## config.mk

```make
export PLATFORM = ihp-sg13g2
export DESIGN_NAME = himax_frame_pingpong_ctrl_flat
export DESIGN_NICKNAME = d
export VERILOG_FILES = /design/src/rtl/himax_frame_pingpong_ctrl_if.sv /design/src/rtl/himax_frame_pingpong_ctrl.sv /design/src/flat_wrapper.sv
export SDC_FILE = /design/constraint.sdc
export NUM_CORES = 1
export LEC_CHECK = 0
export BUFFER_PORTS_ARGS = -buffer_cell sg13g2_buf_1
export CELL_PAD_IN_SITES_DETAIL_PLACEMENT = 1
export CELL_PAD_IN_SITES_GLOBAL_PLACEMENT = 1
export CORE_ASPECT_RATIO = 1.5
export CORE_MARGIN = 25
export CORE_UTILIZATION = 43
export DETAILED_ROUTE_END_ITERATION = 12
export GPL_TIMING_DRIVEN = 0
export PLACE_DENSITY_LB_ADDON = 0.15
export SYNTH_ARGS = -nofsm -noshare
export SYNTH_HDL_FRONTEND = slang
export SYNTH_SLANG_ARGS = --single-unit
```

## constraint.sdc

```tcl
create_clock -name clk -period 2.3 [get_ports clk]
set_input_delay 0.46 -clock clk [delete_from_list [all_inputs] [get_ports clk]]
set_output_delay 0.46 -clock clk [all_outputs]
set_load 0.02 [all_outputs]
```

## src/rtl/himax_frame_pingpong_ctrl_if.sv

```systemverilog
// Handshake and bus bundle between the Himax video process, the ping-pong
// controller and the ML engine.
interface himax_frame_pingpong_ctrl_if #(
    parameter int unsigned AW = 16
);
    logic          i_vp_we;
    logic [AW-1:0] i_vp_waddr;
    logic [15:0]   i_vp_dout;
    logic          i_vp_rd_done;
    logic          o_vp_rd_rdy;
    logic          o_mem_we;
    logic [AW:0]   o_mem_addr;
    logic [15:0]   o_mem_wdata;
    logic          o_frame_vld;
    logic          o_frame_bank;
    logic          i_frame_rdy;
    logic          i_ml_done;
    logic          o_frame_err;
    logic          o_err_sticky;
    logic [7:0]    o_drop_cnt;

    modport master (
        output i_vp_we, i_vp_waddr, i_vp_dout, i_vp_rd_done, i_frame_rdy, i_ml_done,
        input  o_vp_rd_rdy, o_mem_we, o_mem_addr, o_mem_wdata, o_frame_vld, o_frame_bank,
        input  o_frame_err, o_err_sticky, o_drop_cnt
    );

    modport slave (
        input  i_vp_we, i_vp_waddr, i_vp_dout, i_vp_rd_done, i_frame_rdy, i_ml_done,
        output o_vp_rd_rdy, o_mem_we, o_mem_addr, o_mem_wdata, o_frame_vld, o_frame_bank,
        output o_frame_err, o_err_sticky, o_drop_cnt
    );
endinterface

```

## src/rtl/himax_frame_pingpong_ctrl.sv

```systemverilog
// Two-bank ping-pong controller: fills banks from the video process, validates
// the word count and offers completed frames to the ML engine in fill order.
module himax_frame_pingpong_ctrl #(
    parameter int unsigned EXP_WORDS = 12288,
    parameter int unsigned AW        = 16
) (
    input logic                       clk,
    input logic                       reset,
    himax_frame_pingpong_ctrl_if.slave bus
);
    typedef enum logic [1:0] {BkFree, BkFill, BkFull, BkBusy} bank_st_e;
    typedef enum logic {StIdle, StArm} fill_st_e;

    bank_st_e    bank_q [2];
    fill_st_e    fill_q;
    logic        wbank_q;
    logic        older_q;
    logic [15:0] word_cnt_q;
    logic        rd_done_q1, rd_done_q2;
    logic        rd_rdy_q;
    logic        mem_we_q;
    logic [AW:0] mem_addr_q;
    logic [15:0] mem_wdata_q;
    logic        frame_err_q;
    logic        err_sticky_q;
    logic [7:0]  drop_cnt_q;

    logic [1:0]  is_free, is_full, is_busy;
    logic        any_busy, busy_bank, free_bank;
    logic        frame_vld, frame_bank, accept;
    logic        we_ok, complete, good, other_full_kept;
    logic [15:0] cnt_next;

    always_comb begin
        for (int i = 0; i < 2; i++) begin
            is_free[i] = (bank_q[i] == BkFree);
            is_full[i] = (bank_q[i] == BkFull);
            is_busy[i] = (bank_q[i] == BkBusy);
        end
        any_busy   = |is_busy;
        busy_bank  = is_busy[1];
        free_bank  = ~is_free[0];
        frame_vld  = (|is_full) & ~any_busy;
        // With both banks full the older one goes first.
        frame_bank = (&is_full) ? older_q : is_full[1];
        accept     = frame_vld & bus.i_frame_rdy;
        we_ok      = (fill_q == StArm) & bus.i_vp_we;
        complete   = (fill_q == StArm) & rd_done_q1 & ~rd_done_q2;
        cnt_next   = (we_ok && word_cnt_q != 16'hFFFF) ? word_cnt_q + 16'd1 : word_cnt_q;
        good       = (cnt_next == 16'(EXP_WORDS));
        other_full_kept = is_full[~wbank_q] & ~(accept & (frame_bank == ~wbank_q));
    end

    always_ff @(posedge clk) begin
        if (reset) begin
            bank_q[0]    <= BkFree;
            bank_q[1]    <= BkFree;
            fill_q       <= StIdle;
            wbank_q      <= 1'b0;
            older_q      <= 1'b0;
            word_cnt_q   <= 16'd0;
            rd_done_q1   <= 1'b0;
            rd_done_q2   <= 1'b0;
            rd_rdy_q     <= 1'b0;
            mem_we_q     <= 1'b0;
            mem_addr_q   <= '0;
            mem_wdata_q  <= 16'd0;
            frame_err_q  <= 1'b0;
            err_sticky_q <= 1'b0;
            drop_cnt_q   <= 8'd0;
        end else begin
            rd_done_q1  <= bus.i_vp_rd_done;
            rd_done_q2  <= rd_done_q1;
            mem_we_q    <= we_ok;
            frame_err_q <= 1'b0;
            if (we_ok) begin
                mem_addr_q  <= {wbank_q, bus.i_vp_waddr};
                mem_wdata_q <= bus.i_vp_dout;
            end

            if (accept) begin
                bank_q[frame_bank] <= BkBusy;
                older_q            <= ~frame_bank;
            end
            if (bus.i_ml_done && any_busy) begin
                bank_q[busy_bank] <= BkFree;
            end

            case (fill_q)
                StIdle: begin
                    rd_rdy_q <= 1'b0;
                    if (|is_free) begin
                        wbank_q           <= free_bank;
                        bank_q[free_bank] <= BkFill;
                        word_cnt_q        <= 16'd0;
                        fill_q            <= StArm;
                    end
                end
                StArm: begin
                    word_cnt_q <= cnt_next;
                    rd_rdy_q   <= 1'b1;
                    if (complete) begin
                        rd_rdy_q <= 1'b0;
                        fill_q   <= StIdle;
                        if (good) begin
                            bank_q[wbank_q] <= BkFull;
                            if (!other_full_kept) begin
                                older_q <= wbank_q;
                            end
                        end else begin
                            bank_q[wbank_q] <= BkFree;
                            frame_err_q     <= 1'b1;
                            err_sticky_q    <= 1'b1;
                            if (drop_cnt_q != 8'hFF) begin
                                drop_cnt_q <= drop_cnt_q + 8'd1;
                            end
                        end
                    end
                end
                default: fill_q <= StIdle;
            endcase
        end
    end

    assign bus.o_vp_rd_rdy  = rd_rdy_q;
    assign bus.o_mem_we     = mem_we_q;
    assign bus.o_mem_addr   = mem_addr_q;
    assign bus.o_mem_wdata  = mem_wdata_q;
    assign bus.o_frame_vld  = frame_vld;
    assign bus.o_frame_bank = frame_bank;
    assign bus.o_frame_err  = frame_err_q;
    assign bus.o_err_sticky = err_sticky_q;
    assign bus.o_drop_cnt   = drop_cnt_q;
endmodule

```

## src/flat_wrapper.sv

```systemverilog
// flat-port wrapper written by rule: the top's interface ports become plain ports
module himax_frame_pingpong_ctrl_flat 
#(
    parameter int unsigned EXP_WORDS = 12288,
    parameter int unsigned AW        = 16
)
  (clk, reset, bus_i_vp_we, bus_i_vp_waddr, bus_i_vp_dout, bus_i_vp_rd_done, bus_i_frame_rdy, bus_i_ml_done, bus_o_vp_rd_rdy, bus_o_mem_we, bus_o_mem_addr, bus_o_mem_wdata, bus_o_frame_vld, bus_o_frame_bank, bus_o_frame_err, bus_o_err_sticky, bus_o_drop_cnt);
  himax_frame_pingpong_ctrl_if #(.AW(AW)) bus_i ();
  input logic clk;
  input logic reset;
  input wire logic [$bits(bus_i.i_vp_we)-1:0] bus_i_vp_we;
  input wire logic [$bits(bus_i.i_vp_waddr)-1:0] bus_i_vp_waddr;
  input wire logic [$bits(bus_i.i_vp_dout)-1:0] bus_i_vp_dout;
  input wire logic [$bits(bus_i.i_vp_rd_done)-1:0] bus_i_vp_rd_done;
  input wire logic [$bits(bus_i.i_frame_rdy)-1:0] bus_i_frame_rdy;
  input wire logic [$bits(bus_i.i_ml_done)-1:0] bus_i_ml_done;
  output wire logic [$bits(bus_i.o_vp_rd_rdy)-1:0] bus_o_vp_rd_rdy;
  output wire logic [$bits(bus_i.o_mem_we)-1:0] bus_o_mem_we;
  output wire logic [$bits(bus_i.o_mem_addr)-1:0] bus_o_mem_addr;
  output wire logic [$bits(bus_i.o_mem_wdata)-1:0] bus_o_mem_wdata;
  output wire logic [$bits(bus_i.o_frame_vld)-1:0] bus_o_frame_vld;
  output wire logic [$bits(bus_i.o_frame_bank)-1:0] bus_o_frame_bank;
  output wire logic [$bits(bus_i.o_frame_err)-1:0] bus_o_frame_err;
  output wire logic [$bits(bus_i.o_err_sticky)-1:0] bus_o_err_sticky;
  output wire logic [$bits(bus_i.o_drop_cnt)-1:0] bus_o_drop_cnt;
  assign bus_i.i_vp_we = bus_i_vp_we;
  assign bus_i.i_vp_waddr = bus_i_vp_waddr;
  assign bus_i.i_vp_dout = bus_i_vp_dout;
  assign bus_i.i_vp_rd_done = bus_i_vp_rd_done;
  assign bus_i.i_frame_rdy = bus_i_frame_rdy;
  assign bus_i.i_ml_done = bus_i_ml_done;
  assign bus_o_vp_rd_rdy = bus_i.o_vp_rd_rdy;
  assign bus_o_mem_we = bus_i.o_mem_we;
  assign bus_o_mem_addr = bus_i.o_mem_addr;
  assign bus_o_mem_wdata = bus_i.o_mem_wdata;
  assign bus_o_frame_vld = bus_i.o_frame_vld;
  assign bus_o_frame_bank = bus_i.o_frame_bank;
  assign bus_o_frame_err = bus_i.o_frame_err;
  assign bus_o_err_sticky = bus_i.o_err_sticky;
  assign bus_o_drop_cnt = bus_i.o_drop_cnt;
  himax_frame_pingpong_ctrl #(.EXP_WORDS(EXP_WORDS), .AW(AW)) u_core (.clk(clk), .reset(reset), .bus(bus_i));
endmodule
```

==> results.md, run 1 <==
- Outcome: complete, but fails checks
- Violations in the final reports: max-fanout violations
- Nature of the critical path endpoint: flop
- Final worst hold slack: 0.293 ns
- Fraction of power consumed by combinational cells: 10.0%
- Ratio of final minimum period to clock period: 92.7%
- Worst path max stage delay: 0.22 ns
- Effective utilization at floorplan: 44.9%
- Metal4 GRT Util: 0.363%
- Internal power contribution: 0.00293 W
- Slowest CP cell: sg13g2_mux2_1
- Number of global-route vias before repair: 3677
- Clock latency of the later-clocked register in the worst-skew pair: 0.29 ns
- Fraction of final layout cells sized beyond drive strength 1: 5.40%
- Largest fanout on the critical path: 8
- Data required time at the worst endpoint: 2.45 ns
- Number of buffers inserted by port buffering: 84
- Number of remaining DRC errors: 0
- Gp weighted congestion: 0.551
- Synthesized area divided by synthesized cell count: 15.7 µm²
- Detailed-placement wirelength estimate: 13.3 mm
- Leakage dissipation: 360 nW
- Cell count after synthesis: 425
- Most common cell after layout, fill and taps aside: sg13g2_buf_1
- Max Cap Viol: 0
- Well Taps: 0
- Relative contribution of the clock network to total power: 40.8%
- ANT cells: 0
- Yosys Warn Count: 1
- GRT Metal2 Usage: 20.8%
- Gr usage total: 7.55%
- Top cell type's share of synthesized area: 51.4%
- Minimum period implied by the final worst setup slack: 2.13 ns
- Summed area of non-filler cells in the final layout: 8800 µm²
- Total wire length after detailed routing: 16.8 mm
- TritonCTS clock tree: built
- Flip-flop and latch count after synthesis: 70
- Pins over their slew limit: 0
- Worst Path Arrival: 2.28 ns
- RSZ-0062 raised after global routing: no
- Die height: 203 µm
- Worst min path class: flop to flop
- Power share of the sequential group: 49.2%
- Count of different cell masters after synthesis: 32
- Setup Total Neg Slack: 0 ns
- Max Clk Rate: 469 MHz
- Die Footprint: 30700 µm²
- Final core area utilization: 59.2%
- Maximum number of pins on one net before global-route repair: 17
- Sequential share of the synthesized area: 51.4%
- Area added between synthesis and finish: 31.9%
- Critical-path cell list: buf_8 > buf_1 > nand4_1 > buf_4 > nor4_2 > mux2_1 > nor3_1 > and4_1 > buf_8 > buf_16 > buf_2 > nand3_1 > a221oi_1
- Final layout net count: 660
- IR drop worst, VDD: 4.52 mV
- Start-to-end type of the worst setup path: flop to flop
- Inserted Clock Buffers: 17
- Post-detailed-route count of antenna-violating nets: 0
- Width of the die: 152 µm
- CP most frequent cell: sg13g2_buf_8
- Pin slew with the least headroom to its limit: 0.326 ns
- Final Hold Vio Count: 0
- Depth of the CTS H-tree: 4
- Kind of launch point of the worst setup path: flop
- Boundary pin count: 85
- Most used cells in the layout excluding fill and tap cells: sg13g2_buf_1, sg13g2_nand2_1, sg13g2_dfrbpq_1, sg13g2_tiehi, sg13g2_a21oi_1
- First-pass GRT wire length: 25.9 mm
- Synthesized area: 6670 µm²
- Max-slew headroom at the worst pin: 87.0%
- Net Sw Frac: 19.8%
- Main area contributors after synthesis: sg13g2_dfrbpq_1, sg13g2_nand2_1, sg13g2_a21oi_1
- Final setup violating endpoints: 0
- Number of standard-cell rows in the floorplan: 39
- Clock transition at the registers of the reported paths: 0.03 ns
- Pins over their fanout limit: 1
- Grt peak-use layer: Metal2
- Post-route clock skew: 0.00495 ns
- Global-route Metal3 utilization: 10.3%
- Top cell type by total area after synthesis: sg13g2_dfrbpq_1
- Net load switching power: 0.000724 W
- Drt wl/cell: 26.7 µm
- Number of filler cells placed in the layout: 1023
- Vias per cell: 5.73
- Number of clock sinks seen by CTS: 70
- Antenna violations before repair: 0
- Floorplan Core Area: 14900 µm²
- Congestion Overflow GR: 0
- Maximum count of clock buffers along a single path: 2
- Cell at the root of the clock tree: sg13g2_buf_8
- DRC marker count from the first detailed-route iteration: 182
- Placed Instance Area: 7940 µm²
- Hold buffers post-CTS: 0
- Number of vias after detailed routing: 3609
- Post-layout total power: 0.00365 W
- Power per Cell Area: 415 nW/µm²
- Detailed-router iteration count before antenna repair: 4
per-layer routing:
metal / up-vias / wire (µm)
Metal3: 103 / 6430
Metal2: 1654 / 9520
Metal5: - / 0
Metal4: 0 / 858
Metal1: 1852 / -
repair_timing:
| item | in CTS | in global routing |
|---|---|---|
| pin swaps | 1 | 2 |
| gates resized for setup | 0 | 5 |
| setup buffers | 2 | 1 |
| cloned | 0 | 0 |
| setup endpoints to repair | 3 | 9 |
cell type report:
cell class / instances / area, µm² / share of cell area [%]
sequential: 70 / 3430 / 39.0
multi-input combinational: 313 / 2900 / 32.9
timing repair buffer: 109 / 804 / 9.13
clock buffer: 17 / 749 / 8.51
tie: 70 / 508 / 5.77
buffer: 24 / 269 / 3.05
inverter: 17 / 92.5 / 1.05
clock inverter: 10 / 54.4 / 0.618
state kept, by name (all words and copies together) (netlist names):
signal / count
u_core.bus.o_err_sticky: 1
u_core.rd_done_q2: 1
u_core.rd_done_q1: 1
u_core.bus.o_drop_cnt: 8
u_core.wbank_q: 1
u_core.bus.o_mem_wdata: 16
u_core.fill_q: 1
u_core.older_q: 1
u_core.bus.o_frame_err: 1
u_core.bank_q: 4
u_core.bus.o_mem_we: 1
u_core.word_cnt_q: 16
u_core.bus.o_vp_rd_rdy: 1
u_core.bus.o_mem_addr: 17
Yosys cell counts:
master and number:
sg13g2_mux2_1 10, sg13g2_and3_1 7, sg13g2_or3_1 1, sg13g2_nor4_1 3, sg13g2_tiehi 1, sg13g2_and2_1 7, sg13g2_nor2b_1 6, sg13g2_nand3b_1 4
sg13g2_nor3_1 15, sg13g2_nand3_1 9, sg13g2_nor4_2 1, sg13g2_nand2_1 86, sg13g2_a22oi_1 3, sg13g2_a21oi_1 64, sg13g2_nand4_1 9, sg13g2_or4_2 1
sg13g2_a221oi_1 4, sg13g2_nor2_1 37, sg13g2_or2_1 5, sg13g2_buf_8 2, sg13g2_o21ai_1 26, sg13g2_buf_1 17, sg13g2_and4_1 3, sg13g2_or3_2 2
sg13g2_buf_16 1, sg13g2_inv_1 17, sg13g2_buf_2 1, sg13g2_xnor2_1 2, sg13g2_buf_4 3, sg13g2_dfrbpq_1 70, sg13g2_nand2b_1 5, sg13g2_or4_1 3
worst max-delay path: cells and delay by family, from the launching register on:
kind,cells,cell delay (ns)
and+or+nand+nor,5,0.80
buffers and inverters,6,0.65
muxes,1,0.22
DFF,1,0.18
AOI/OAI and AO/OA,1,0.14
power groups by stage:
stage,sequential [W],clock (W),combinational [W]
2_1_floorplan,0.00184,0,0.000187
3_3_place_gp,0.00181,0,0.000330
3_5_place_dp,0.00181,0,0.000359
4_1_cts,0.00180,0.00152,0.000365
5_1_grt,0.00180,0.00157,0.000410
6_report,0.00180,0.00149,0.000365
per-stage QoR:
stage | setup slack (ns) | std cells
after global placement | 0.140 | 578
after floorplan | 0.526 | 494
after CTS | 0.00758 | 629
final | 0.168 | 630
after detailed placement | -0.0533 | 600
after global routing | 0.0137 | 630
kinds of logic (layout without fill, tap and decap cells):
| kind of cell | after synthesis | count (layout) | synth area share (%) |
|---|---|---|---|
| simple gates | 204 | 204 | 26.3 |
| compound gates | 97 | 97 | 13.6 |
| flops | 70 | 70 | 51.4 |
| buf+inv | 41 | 177 | 5.41 |
| mux | 10 | 10 | 2.72 |
| xor+xnor | 2 | 2 | 0.435 |
| other cells | 1 | 70 | 0.109 |
final timing paths:
kind	startpoint	endpoint	slack, ns	depth (start not counted)
worst max-delay path	u_core.word_cnt_q[5]$_SDFFE_PP0P_	u_core.older_q$_SDFF_PP0_	0.17	13
worst min register to register	u_core.rd_done_q1$_SDFF_PP0_	u_core.rd_done_q2$_SDFF_PP0_	0.29	2
worst min-delay path	u_core.rd_done_q1$_SDFF_PP0_	u_core.rd_done_q2$_SDFF_PP0_	0.29	2
worst max register to register	u_core.word_cnt_q[5]$_SDFFE_PP0P_	u_core.older_q$_SDFF_PP0_	0.17	13
(Power assumes the default switching activity.)
==> run 2: changes to the inputs <==
- BUFFER_PORTS_ARGS: -buffer_cell sg13g2_buf_1 -> default
- CORE_UTILIZATION: 43 -> 45
- DONT_BUFFER_PORTS: default -> 1
- TNS_END_PERCENT: default -> 10
==> results.md, run 2 (synthesis gave the netlist of run 1 again) <==
- Largest fanout on the critical path: 8 (unchanged)
- Setup slack of the most critical reg-to-reg path: 0.13 ns (was 0.17 ns)
- Post-route clock skew: 0.00843 ns (was 0.00495 ns)
- Number of remaining DRC errors: 0 (unchanged)
- Maximum count of clock buffers along a single path: 2 (unchanged)
- Boundary pin count: 85 (unchanged)
- Vias per cell: 5.93 (was 5.73)
- Pins over their slew limit: 0 (unchanged)
- Max Cap Viol: 0 (unchanged)
- Total wire length after detailed routing: 16.1 mm (was 16.8 mm)
- Area added between synthesis and finish: 22.7% (was 31.9%)
- Kind of launch point of the worst setup path: flop (unchanged)
- Ratio of final minimum period to clock period: 94.4% (was 92.7%)
- Data required time at the worst endpoint: 2.46 ns (was 2.45 ns)
- Hold buffers post-CTS: 0 (unchanged)
- Max Clk Rate: 461 MHz (was 469 MHz)
- Antenna violations before repair: 0 (unchanged)
- Endpoint of the most critical setup path: u_core.older_q$_SDFF_PP0_ (unchanged)
- Congestion Overflow GR: 0 (unchanged)
- Clock transition at the registers of the reported paths: 0.03 ns (about the same)
- Final setup violating endpoints: 0 (unchanged)
- IR drop worst, VDD: 4.17 mV (was 4.52 mV)
- Detailed-router iteration count before antenna repair: 4 (unchanged)
- Nature of the critical path endpoint: flop (unchanged)
- Well Taps: 0 (unchanged)
- Worst path max stage delay: 0.24 ns (was 0.22 ns)
- Slowest CP cell: sg13g2_and4_1 (was sg13g2_mux2_1)
- Max-slew headroom at the worst pin: 86.8% (was 87.0%)
- Worst min path class: input port to flop (was flop to flop)
- Critical Path Source: u_core.word_cnt_q[5]$_SDFFE_PP0P_ (unchanged)
- Worst path bufs/invs: 6 (unchanged)
- First-pass GRT wire length: 24.0 mm (was 25.9 mm)
- Violations in the final reports: max-fanout violations (unchanged)
- Number of standard-cell rows in the floorplan: 39 (unchanged)
- Die Footprint: 29800 µm² (was 30700 µm²)
- Post-detailed-route count of antenna-violating nets: 0 (unchanged)
- ANT cells: 0 (unchanged)
- Pins over their fanout limit: 1 (unchanged)
- Inserted Clock Buffers: 17 (unchanged)
- RSZ-0062 raised after global routing: no (unchanged)
- Width of the die: 149 µm (was 152 µm)
- DRC marker count from the first detailed-route iteration: 148 (was 182)
- Placed Instance Area: 7330 µm² (was 7940 µm²)
- Die height: 199 µm (was 203 µm)
- Start-to-end type of the worst setup path: flop to flop (unchanged)
- Fraction of final layout cells sized beyond drive strength 1: 6.06% (was 5.40%)
- Worst slack, placed: -0.0937 ns (was -0.0533 ns)
- Maximum number of pins on one net before global-route repair: 17 (unchanged)
- Worst R2R Path Depth: 13 (unchanged)
- Most common cell after layout, fill and taps aside: sg13g2_nand2_1 (was sg13g2_buf_1)
- Final layout net count: 575 (was 660)
- Gp weighted congestion: 0.550 (was 0.551)
- Floorplan Core Area: 14600 µm² (was 14900 µm²)
- Outcome: complete, but fails checks (unchanged)
- Worst Path Arrival: 2.33 ns (was 2.28 ns)
- Pin slew with the least headroom to its limit: 0.332 ns (was 0.326 ns)
- Detailed-placement wirelength estimate: 12.9 mm (was 13.3 mm)
- Setup Total Neg Slack: 0 ns (unchanged)
- Cell at the root of the clock tree: sg13g2_buf_8 (unchanged)
- Number of global-route vias before repair: 3259 (was 3677)
- Setup ws final: 0.129 ns (was 0.168 ns)
- Summed area of non-filler cells in the final layout: 8180 µm² (was 8800 µm²)
- Depth of the CTS H-tree: 4 (unchanged)
- Critical path depth in cells: 13 (unchanged)
- Critical-path cell list: buf_8 > buf_1 > nand4_1 > buf_4 > nor4_2 > mux2_1 > nor3_1 > and4_1 > buf_8 > buf_16 > buf_2 > nand3_1 > a221oi_1 (unchanged)
- Final Hold Vio Count: 0 (unchanged)
- Number of buffers inserted by port buffering: 0 (was 84)
- Most used cells in the layout excluding fill and tap cells: sg13g2_nand2_1, sg13g2_dfrbpq_1, sg13g2_tiehi, sg13g2_a21oi_1, sg13g2_buf_1 (was sg13g2_buf_1, sg13g2_nand2_1, sg13g2_dfrbpq_1, sg13g2_tiehi, sg13g2_a21oi_1)
- Leakage dissipation: 387 nW (was 360 nW)
- Clock latency of the later-clocked register in the worst-skew pair: 0.30 ns (was 0.29 ns)
- Minimum period implied by the final worst setup slack: 2.17 ns (was 2.13 ns)
- Number of placed cells counting well taps: 516 (was 600)
- TritonCTS clock tree: built (unchanged)
- Number of clock sinks seen by CTS: 70 (unchanged)
- Launch instance of the worst register-to-register path: u_core.word_cnt_q[5]$_SDFFE_PP0P_ (unchanged)
- CP most frequent cell: sg13g2_buf_8 (unchanged)
- Gr usage total: 7.53% (was 7.55%)
- Number of flip-flops in the largest register: 17 (unchanged)
- Effective utilization at floorplan: 45.8% (was 44.9%)
- Number of vias after detailed routing: 3233 (was 3609)
- Drt wl/cell: 29.6 µm (was 26.7 µm)
- Crit path max-delay family: simple AND/OR/NAND/NOR gates (unchanged)
- Critical R2R Capture: u_core.older_q$_SDFF_PP0_ (unchanged)
- Power per Cell Area: 442 nW/µm² (was 415 nW/µm²)
- Fin cells: 545 (was 630)
run 2: changes by cell type in the layout (fill, tap and decap cells not counted):
cell / before / now
sg13g2_buf_1: 122 / 38
sg13g2_buf_2: 4 / 3
run 2: per-stage QoR:
step	power [W]	util (%)	hold slack (ns)
2_1_floorplan	0.00202	-	0.259
3_3_place_gp	0.00210	49.2	0.269
3_5_place_dp	0.00214	50.3	0.283
4_1_cts	0.00364	55.9	0.244
5_1_grt	0.00374	56.1	0.241
6_report	0.00361	56.1	0.254
run 2: cell type report:
class	instances	area [µm²]
Clock inverter	10	54.4
Fill cell	997	6390
Buffer	24	269
Multi-Input combinational cell	313	2900
Clock buffer	17	749
Timing Repair Buffer	24	185
Tie cell	70	508
Sequential cell	70	3430
Inverter	17	92.5
run 2: timing repair:
item                                    4_1_cts  5_1_grt
pin swaps                                     1        1
gates resized for setup                       0        4
setup buffers                                 1        1
endpoints found under the setup margin        9        8
run 2: where the power goes:
| part | internal [W] | switching, W |
|---|---|---|
| Sequential | 0.00176 | 0.0000808 |
| Clock | 0.00105 | 0.000439 |
| Combinational | 0.0000897 | 0.000190 |
run 2: worst reg2reg max path: stages, from the launching register on:
cell and delay (ns):
sg13g2_dfrbpq_1 0.19, sg13g2_buf_8 0.08, sg13g2_buf_1 0.15, sg13g2_nand4_1 0.15, sg13g2_buf_4 0.13, sg13g2_nor4_2 0.21
sg13g2_mux2_1 0.21, sg13g2_nor3_1 0.14, sg13g2_and4_1 0.24, sg13g2_buf_8 0.11, sg13g2_buf_16 0.07, sg13g2_buf_2 0.12
sg13g2_nand3_1 0.10, sg13g2_a221oi_1 0.14
run 2: worst min-delay path by stage:
stage | startpoint | to | slack (ns) | cells past startpoint
6_report | bus_i_vp_rd_done | u_core.rd_done_q1$_SDFF_PP0_ | 0.25 | 1
3_5_place_dp | u_core.rd_done_q1$_SDFF_PP0_ | u_core.rd_done_q2$_SDFF_PP0_ | 0.28 | 2
2_1_floorplan | u_core.rd_done_q1$_SDFF_PP0_ | u_core.rd_done_q2$_SDFF_PP0_ | 0.26 | 2
4_1_cts | bus_i_vp_rd_done | u_core.rd_done_q1$_SDFF_PP0_ | 0.24 | 1
5_1_grt | bus_i_vp_waddr[6] | u_core.bus.o_mem_addr[6]$_SDFFE_PP0P_ | 0.24 | 2
3_3_place_gp | u_core.rd_done_q1$_SDFF_PP0_ | u_core.rd_done_q2$_SDFF_PP0_ | 0.27 | 2
run 2: layer usage:
layer	GRT usage (%)	wire [µm]	vias to the layer above
Metal1	-	-	1678
Metal2	20.7	9190	1488
Metal3	10.4	6380	67
Metal4	0.217	562	0
Metal5	0	0	-
==> run 3: changes to the inputs <==
- CTS_CLUSTER_SIZE: default -> 5
- clock period: 2.3 -> 2.5 ns (I/O delays scaled with it)
==> results.md, run 3 (synthesis gave the netlist of run 1 again) <==
- Violations in the final reports: max-fanout violations (unchanged)
- Final Hold Vio Count: 0 (unchanged)
- Worst min path class: flop to flop (was input port to flop)
- Detailed-placement wirelength estimate: 12.9 mm (unchanged)
- Vias per cell: 5.97 (was 5.93)
- Gr usage total: 7.53% (unchanged)
- Number of standard-cell rows in the floorplan: 39 (unchanged)
- Cell at the root of the clock tree: sg13g2_buf_8 (unchanged)
- Pins over their fanout limit: 1 (unchanged)
- Max Cap Viol: 0 (unchanged)
- Number of global-route vias before repair: 3254 (was 3259)
- Inserted Clock Buffers: 17 (unchanged)
- Depth of the CTS H-tree: 4 (unchanged)
- Pins over their slew limit: 0 (unchanged)
- Largest fanout on the critical path: 8 (unchanged)
- Kind of launch point of the worst setup path: flop (unchanged)
- Outcome: complete, but fails checks (unchanged)
- Critical-path cell list: buf_8 > buf_1 > nand4_1 > buf_4 > nor4_1 > mux2_1 > a21oi_1 > and4_1 > buf_8 > buf_16 > buf_1 > nand3_1 > a221oi_1 (was buf_8 > buf_1 > nand4_1 > buf_4 > nor4_2 > mux2_1 > nor3_1 > and4_1 > buf_8 > buf_16 > buf_2 > nand3_1 > a221oi_1)
- Fraction of final layout cells sized beyond drive strength 1: 5.33% (was 6.06%)
- Worst Path Arrival: 2.42 ns (was 2.33 ns)
- Post-detailed-route count of antenna-violating nets: 0 (unchanged)
- Ratio of final minimum period to clock period: 90.7% (was 94.4%)
- Wire length on Metal3: 6.39 mm (was 6.38 mm)
- Launch instance of the worst register-to-register path: u_core.word_cnt_q[5]$_SDFFE_PP0P_ (unchanged)
- Crit path max-delay family: simple AND/OR/NAND/NOR gates (unchanged)
- Die Footprint: 29800 µm² (unchanged)
- Max layer used: Metal4 (unchanged)
- Final layout net count: 574 (was 575)
- Well Taps: 0 (unchanged)
- Critical R2R Capture: u_core.older_q$_SDFF_PP0_ (unchanged)
- Start-to-end type of the worst setup path: flop to flop (unchanged)
- Number of filler cells placed in the layout: 1000 (was 997)
- Clock latency of the later-clocked register in the worst-skew pair: 0.30 ns (about the same)
- Nature of the critical path endpoint: flop (unchanged)
- DRC marker count from the first detailed-route iteration: 136 (was 148)
- Gp weighted congestion: 0.550 (unchanged)
- Congestion Overflow GR: 0 (unchanged)
- Post-layout total power: 0.00332 W (was 0.00361 W)
- Most common cell after layout, fill and taps aside: sg13g2_nand2_1 (unchanged)
- Number of vias after detailed routing: 3247 (was 3233)
- Floorplan Core Area: 14600 µm² (unchanged)
- Hold Startpoint: u_core.rd_done_q1$_SDFF_PP0_ (was bus_i_vp_rd_done)
- Worst path bufs/invs: 6 (unchanged)
- Final core area utilization: 55.9% (was 56.1%)
- Number of clock sinks seen by CTS: 70 (unchanged)
- TritonCTS clock tree: built (unchanged)
- Worst R2R Path Depth: 13 (unchanged)
- Routed length on Metal4: 418 µm (was 562 µm)
- Pin slew with the least headroom to its limit: 0.343 ns (was 0.332 ns)
- Number of remaining DRC errors: 0 (unchanged)
- Total wire length after detailed routing: 16.1 mm (about the same)
- Max-slew headroom at the worst pin: 86.3% (was 86.8%)
- RSZ-0062 raised after global routing: no (unchanged)
- Max Clk Rate: 441 MHz (was 461 MHz)
- Drt wl/cell: 29.6 µm (about the same)
- Setup Total Neg Slack: 0 ns (unchanged)
- ANT cells: 0 (unchanged)
- Worst hold path endpoint: u_core.rd_done_q2$_SDFF_PP0_ (was u_core.rd_done_q1$_SDFF_PP0_)
- Post-route clock skew: 0.00505 ns (was 0.00843 ns)
- Leakage dissipation: 388 nW (was 387 nW)
- Number of buffers inserted by port buffering: 0 (unchanged)
- Width of the die: 149 µm (unchanged)
- Data required time at the worst endpoint: 2.65 ns (was 2.46 ns)
- Maximum number of pins on one net before global-route repair: 17 (unchanged)
- Clock transition at the registers of the reported paths: 0.03 ns (about the same)
- Slowest CP cell: sg13g2_nor4_1 (was sg13g2_and4_1)
- Detailed-router iteration count before antenna repair: 4 (unchanged)
- Area added between synthesis and finish: 22.2% (was 22.7%)
- Number of flip-flops in the largest register: 17 (unchanged)
- Hold buffers post-CTS: 0 (unchanged)
- Minimum period implied by the final worst setup slack: 2.27 ns (was 2.17 ns)
- First-pass GRT wire length: 24.0 mm (unchanged)
- Worst path max stage delay: 0.27 ns (was 0.24 ns)
- Most used cells in the layout excluding fill and tap cells: sg13g2_nand2_1, sg13g2_dfrbpq_1, sg13g2_tiehi, sg13g2_a21oi_1, sg13g2_buf_1 (unchanged)
- Multi-input logic area: 2870 µm² (was 2900 µm²)
- Boundary pin count: 85 (unchanged)
- Maximum count of clock buffers along a single path: 2 (unchanged)
- Power per Cell Area: 408 nW/µm² (was 442 nW/µm²)
- Register Area: 3430 µm² (unchanged)
- IR drop worst, VDD: 3.83 mV (was 4.17 mV)
- Hold Path Cell Cnt: 2 (was 1)
- Setup slack of the most critical reg-to-reg path: 0.23 ns (was 0.13 ns)
- Effective utilization at floorplan: 45.8% (unchanged)
- Antenna violations before repair: 0 (unchanged)
- Routed length on Metal2: 9.29 mm (was 9.19 mm)
- Final setup violating endpoints: 0 (unchanged)
- Die height: 199 µm (unchanged)
==> run 3: cell types whose count changed in the layout (fill, tap and decap cells not counted) <==
cell,before,now
sg13g2_buf_1,38,39
sg13g2_buf_2,3,1
sg13g2_nor4_1,1,3
sg13g2_nor4_2,3,1
==> run 3: cell type report <==
type	count	share of cell area, %
timing repair buffer	23	2.14
buffer	24	3.29
multi-input combinational	313	35.3
clock inverter	10	0.668
tie	70	6.23
clock buffer	17	9.19
inverter	17	1.14
sequential	70	42.1
==> run 3: per-layer routing <==
layer / track usage [%] / vias up
Metal5: 0 / -
Metal4: 0.217 / 0
Metal3: 10.4 / 57
Metal2: 20.7 / 1512
Metal1: - / 1678
==> run 3: how the worst max path moves through the flow <==
stage,slack [ns],to,depth (start not counted),from
2_1_floorplan,0.69,u_core.older_q$_SDFF_PP0_,9,bus_i_vp_we
3_3_place_gp,0.41,u_core.older_q$_SDFF_PP0_,9,bus_i_vp_we
3_5_place_dp,0.11,u_core.older_q$_SDFF_PP0_,12,u_core.word_cnt_q[5]$_SDFFE_PP0P_
4_1_cts,0.08,u_core.older_q$_SDFF_PP0_,12,u_core.word_cnt_q[5]$_SDFFE_PP0P_
5_1_grt,0.11,u_core.older_q$_SDFF_PP0_,13,u_core.word_cnt_q[5]$_SDFFE_PP0P_
6_report,0.23,u_core.older_q$_SDFF_PP0_,13,u_core.word_cnt_q[5]$_SDFFE_PP0P_
==> run 3: per-stage QoR <==
| stage | worst slack (ns) | hold WS [ns] | std cells | area [µm²] |
|---|---|---|---|---|
| final | 0.231 | 0.292 | 544 | 8150 |
| after CTS | 0.0828 | 0.284 | 543 | 8140 |
| after floorplan | 0.686 | 0.259 | 494 | 7170 |
| after global routing | 0.109 | 0.281 | 544 | 8150 |
| after global placement | 0.414 | 0.269 | 494 | 7170 |
| after detailed placement | 0.106 | 0.283 | 516 | 7330 |
==> run 3: worst min-delay path: stages (launching register included) <==
cell,delay (ns)
sg13g2_dfrbpq_1,0.17
sg13g2_inv_1,0.04
sg13g2_nor2_1,0.04
==> run 3: timing repair <==
action | CTS | global route
setup buffers | 0 | 1
resized for setup | 0 | 0
endpoints found under the setup margin | 0 | 7
==> run 3: report_power, final <==
group | switching (W) | internal [W] | total, W
registers | 0.0000743 | 0.00162 | 0.00170
logic | 0.000175 | 0.0000815 | 0.000257
clock network | 0.000404 | 0.000968 | 0.00137
